==> config.mk <==
export PLATFORM = asap7
export DESIGN_NAME = io_port_unit
export DESIGN_NICKNAME = d
export VERILOG_FILES = /design/src/rtl/io_pkg.sv /design/src/rtl/io_fifo.sv /design/src/rtl/io_port_unit.sv
export SDC_FILE = /design/constraint.sdc
export NUM_CORES = 1
export LEC_CHECK = 0
export ABC_CLOCK_PERIOD_IN_PS = 410
export BUFFER_PORTS_ARGS = -buffer_cell BUFx2_ASAP7_75t_R
export CAP_MARGIN = 0
export CORE_AREA = 2 2 9.8 10
export CORNER = BC
export CTS_CLUSTER_DIAMETER = 30
export DETAILED_ROUTE_END_ITERATION = 10
export DIE_AREA = 0 0 11.8 12
export PLACE_DENSITY_LB_ADDON = 0.2
export SYNTH_ARGS = -nofsm -noshare
export SYNTH_HDL_FRONTEND = slang
export SYNTH_SLANG_ARGS = --single-unit
==> constraint.sdc <==
# times in ps, capacitances in fF
create_clock -name clk -period 410 [get_ports clk]
set_clock_uncertainty 5 [all_clocks]
set_input_delay 123 -clock clk [delete_from_list [all_inputs] [get_ports clk]]
set_output_delay 123 -clock clk [all_outputs]
set_load 1 [all_outputs]
==> src/rtl/io_pkg.sv <==
// Shared widths, defaults and output-path state encoding for the terminal I/O stage.
package io_pkg;
  localparam int IO_DATA_W             = 8;
  localparam int IO_FIFO_DEPTH_DEFAULT = 4;

  typedef enum logic {
    OUT_IDLE = 1'b0,
    OUT_BUSY = 1'b1
  } out_state_t;
endpackage

==> src/rtl/io_fifo.sv <==
// Synchronous circular FIFO with head-of-queue output; DEPTH must be a power of two.
module io_fifo
  import io_pkg::*;
#(
  parameter int DEPTH = IO_FIFO_DEPTH_DEFAULT,
  parameter int W     = IO_DATA_W
) (
  input  logic                     clk,
  input  logic                     rst,
  input  logic                     push,
  input  logic [W-1:0]             push_data,
  input  logic                     pop,
  output logic [W-1:0]             head,
  output logic [$clog2(DEPTH):0]   count,
  output logic                     full,
  output logic                     empty
);
  localparam int PTR_W = $clog2(DEPTH);
  localparam int CNT_W = PTR_W + 1;

  logic [W-1:0]     mem [DEPTH];
  logic [PTR_W-1:0] wr_ptr;
  logic [PTR_W-1:0] rd_ptr;
  logic             do_push;
  logic             do_pop;

  assign full    = (count == CNT_W'(DEPTH));
  assign empty   = (count == '0);
  assign do_push = push & ~full;
  assign do_pop  = pop & ~empty;
  assign head    = mem[rd_ptr];

  // Pointers wrap naturally because DEPTH is a power of two.
  always_ff @(posedge clk) begin
    if (rst) begin
      wr_ptr <= '0;
      rd_ptr <= '0;
      count  <= '0;
    end else begin
      if (do_push) wr_ptr <= wr_ptr + PTR_W'(1);
      if (do_pop)  rd_ptr <= rd_ptr + PTR_W'(1);
      case ({do_push, do_pop})
        2'b10:   count <= count + CNT_W'(1);
        2'b01:   count <= count - CNT_W'(1);
        default: count <= count;
      endcase
    end
  end

  // Storage contents are don't-care after reset, so no reset branch here.
  always_ff @(posedge clk) begin
    if (do_push) mem[wr_ptr] <= push_data;
  end
endmodule

==> src/rtl/io_port_unit.sv <==
// Terminal I/O stage: keyboard buffer feeding INPR, printer register OUTR with FGO,
// and the IEN interrupt-enable flop with its interrupt request.
//
//   state    | meaning
//   OUT_IDLE | OUTR free, FGO=1, waiting for an OUT instruction
//   OUT_BUSY | OUTR holds a character, prn_valid=1, waiting for the printer
module io_port_unit
  import io_pkg::*;
#(
  parameter int FIFO_DEPTH = IO_FIFO_DEPTH_DEFAULT
) (
  input  logic                 clk,
  input  logic                 rst,
  input  logic [IO_DATA_W-1:0] kbd_data,
  input  logic                 kbd_valid,
  output logic                 kbd_ready,
  input  logic                 inp_read,
  output logic [IO_DATA_W-1:0] INPR,
  output logic                 FGI,
  input  logic [IO_DATA_W-1:0] out_data,
  input  logic                 out_write,
  output logic [IO_DATA_W-1:0] OUTR,
  output logic                 FGO,
  output logic                 prn_valid,
  input  logic                 prn_ready,
  input  logic                 ion,
  input  logic                 iof,
  input  logic                 irq_ack,
  output logic                 IEN,
  output logic                 irq
);
  logic [IO_DATA_W-1:0]          kbd_head;
  logic [$clog2(FIFO_DEPTH):0]   kbd_count;
  logic                          kbd_full;
  logic                          kbd_empty;
  out_state_t                    out_state;

  io_fifo #(
    .DEPTH (FIFO_DEPTH),
    .W     (IO_DATA_W)
  ) u_kbd_fifo (
    .clk       (clk),
    .rst       (rst),
    .push      (kbd_valid),
    .push_data (kbd_data),
    .pop       (inp_read),
    .head      (kbd_head),
    .count     (kbd_count),
    .full      (kbd_full),
    .empty     (kbd_empty)
  );

  assign kbd_ready = ~kbd_full;
  assign FGI       = (kbd_count != '0);
  assign INPR      = kbd_empty ? '0 : kbd_head;

  always_ff @(posedge clk) begin
    if (rst) begin
      out_state <= OUT_IDLE;
      OUTR      <= '0;
    end else begin
      case (out_state)
        OUT_IDLE: begin
          if (out_write) begin
            OUTR      <= out_data;
            out_state <= OUT_BUSY;
          end
        end
        OUT_BUSY: begin
          if (prn_ready) out_state <= OUT_IDLE;
        end
        default: out_state <= OUT_IDLE;
      endcase
    end
  end

  assign FGO       = (out_state == OUT_IDLE);
  assign prn_valid = (out_state == OUT_BUSY);

  // A clear in the same cycle as ION wins, so an interrupt cycle can never re-arm itself.
  always_ff @(posedge clk) begin
    if (rst)                 IEN <= 1'b0;
    else if (iof | irq_ack)  IEN <= 1'b0;
    else if (ion)            IEN <= 1'b1;
  end

  assign irq = IEN & (FGI | FGO);
endmodule
==> results_dict.tcl <==
set metrics [dict create \
    vias 2264 \
    gp_congestion 0.538 \
    first_pass_iters 2 \
    rsz0062_at_grt "false" \
    synth_area_per_cell_um2 0.129 \
    route.m3.wl_um 268 \
    slew_violations 0 \
    netlist.area_leader.share_pct 42.3 \
    hold_violations 0 \
    rows 29 \
    fin_crit_sh_pct 80.7 \
    yosys-top-cells-area "DFFHQNx1 42%, NAND2x1 11%, OA211x2 9.3%" \
    cts_root_buf "BUFx2" \
    syn_inst 273 \
    yosysUniqueCellTypes 28 \
    post-route-drc-count 0 \
    cp_slowest_stage_delay_ps 68 \
    start_kind "flop" \
    dp_hpwl_um 440 \
    final_nets 335 \
    arrival_ps 203 \
    track_usage_pct 5.23 \
    cp_max_fo 12 \
    grt_pass1_wl_um 980 \
    ys_ff_latch 51 \
    critical_path_required_ps 282 \
    async_flop_share_pct 0 \
    pin_count 47 \
    cts_tree "done" \
    area_delta_synth_final_pct 11.6 \
    grt_overflow_total 0 \
    synth_fp_nets 298 \
    setup.worst_path.end_class "primary output" \
    synth_top_cell_by_area "DFFHQNx1" \
    grt_pass1_vias 2040 \
    path_class "flop to primary output" \
    postLayoutCoreUtil_pct 64.9 \
    setup_ws_ps 79.2 \
    drt_iter0_drc 47 \
    dp_slack_ps 126 \
    insertion_delay_ps 41 \
    viasPerCell 6.14 \
    highest_layer "M5" \
    routed-wl-m4_um 50 \
    wl_per_cell_um 1.63 \
    synthTopCellsByCount "51 x DFFHQNx1, 44 x NAND2x1, 41 x INVx1" \
    fp.dieW_um 11.8 \
    fin_crit_ps 331 \
    wl_m2_um 240 \
    setup_viol 0 \
    diodes 0 \
    drive_above_1_share_pct 39.9 \
    fmax_ghz 3.02 \
    path_clk_slew_ps 34 \
    h-tree-depth 2 \
    slowest_stage "DFFHQNx1" \
    die_h_um 12 \
    portBuffers 46 \
    numCtsBuffers 5 \
    syn_area_um2 35.2 \
    wl_um 600 \
    yosysMostFrequentCell "DFFHQNx1" \
    relSlewSlack_pct 65.3 \
    start_util_pct 58.1 \
    fin_setup_tns_ps 0 \
    cts_sinks 51 \
    path_cells "NAND3x1 > OA21x2 > BUFx2" \
    hp-class "flop to flop" \
    peakVddDrop_v 0.00301 \
    p_leak_nw 23.3 \
    grt_max_degree 33 \
    seq_area_frac_synth_pct 42.3 \
    drv_cap 0 \
    power_density_nw_per_um2 14100 \
    postCtsSetupRepairBufs 0 \
    yosys_warnings 1 \
    yosys_most_used_dff "DFFHQNx1" \
    tightest_slew_ps 111 \
    ctsHoldBuffers 0 \
    cts_max_path_buffers 2 \
    ant_nets 0 \
    die_area_um2 142 \
    core_um2 60.5 \
    status "finished, final reports clean" \
    fillers 355 \
    post_cts_resized 0 \
]
stage by stage:
step	instance area (um2)	power, mW	hold slack, ps	instances
final	39.2	0.553	41.3	369
after global routing	39.2	0.572	42.2	369
after CTS	39.2	0.555	41.2	369
after detailed placement	38.4	0.460	39.9	361
after global placement	38.4	0.459	39.9	361
after floorplan	35.2	0.438	38.9	273
metal layers:
| layer | GRT usage [%] | vias up |
|---|---|---|
| M1 | - | 960 |
| M2 | 12.0 | 1142 |
| M3 | 9.37 | 126 |
| M4 | 1.65 | 36 |
| M5 | 2.65 | 0 |
| M6 | 0 | 0 |
| M7 | 0 | - |
final timing paths:
check / start / depth (start not counted) / to / slack [ps]
setup / recovery: u_kbd_fifo.count[2] / 3 / irq / 79
hold / removal: u_kbd_fifo.mem[2][1] / 2 / u_kbd_fifo.mem[2][1] / 41
setup reg to reg: u_kbd_fifo.count[2] / 4 / flop / 205
hold reg to reg: u_kbd_fifo.mem[2][1] / 2 / u_kbd_fifo.mem[2][1] / 41
state kept, by name, summed over array words and instances, names as in the netlist, named ones only:
name and count:
u_kbd_fifo.rd_ptr 2, u_kbd_fifo.count 3, IEN 1, u_kbd_fifo.wr_ptr 2
OUTR 8, u_kbd_fifo.mem 32, prn_valid 1
worst max-delay path: cells and delay by family, from the launching register on:
kind / cells / cell delay, ps
and+or+nand+nor: 1 / 52
DFF: 1 / 68
buffers and inverters: 1 / 14
AOI/OAI and AO/OA: 1 / 26
logic make-up (layout without fill, tap and decap cells):
kind of cell	Yosys count	in the layout	share of synthesized area, %
simple gates	81	81	21.4
compound gates	80	80	24.6
buf+inv	58	96	10.4
flops	51	51	42.3
xor+xnor	3	3	1.41
cell usage in the layout, fill, tap and decap left out, drive strengths merged:
cell type | Yosys | routed
OR2 | 3 | 3
AO21 | 17 | 17
BUF | 17 | 54
AO211 | 1 | 1
OR3 | 3 | 3
NAND2 | 46 | 46
XNOR2 | 3 | 3
OA211 | 28 | 28
NOR2 | 12 | 12
NAND3 | 1 | 1
DFFHQN | 51 | 51
AND2 | 3 | 3
NOR3 | 2 | 2
AND3 | 11 | 11
OA21 | 28 | 28
OAI21 | 1 | 1
AOI22 | 2 | 2
INV | 41 | 42
AOI21 | 3 | 3
power by group:
group / switching [mW] / leakage [nW] / total [mW] / internal, mW
sequential: 0.0360 / 7.80 / 0.300 / 0.264
combinational: 0.0605 / 14.9 / 0.153 / 0.0924
clock: 0.0602 / 0.582 / 0.101 / 0.0406
total: 0.157 / 23.3 / 0.553 / 0.397
cell type report:
cell class	instances	area (um2)	share of cell area, %
sequential	51	14.9	37.9
timing repair buffer	47	3.44	8.77
inverter	41	1.79	4.57
tap	58	1.69	4.31
clock buffer	7	0.714	1.82
clock inverter	1	0.0729	0.186
multi-input combinational	164	16.6	42.4
Note: power is estimated with default switching activity, not from simulation.
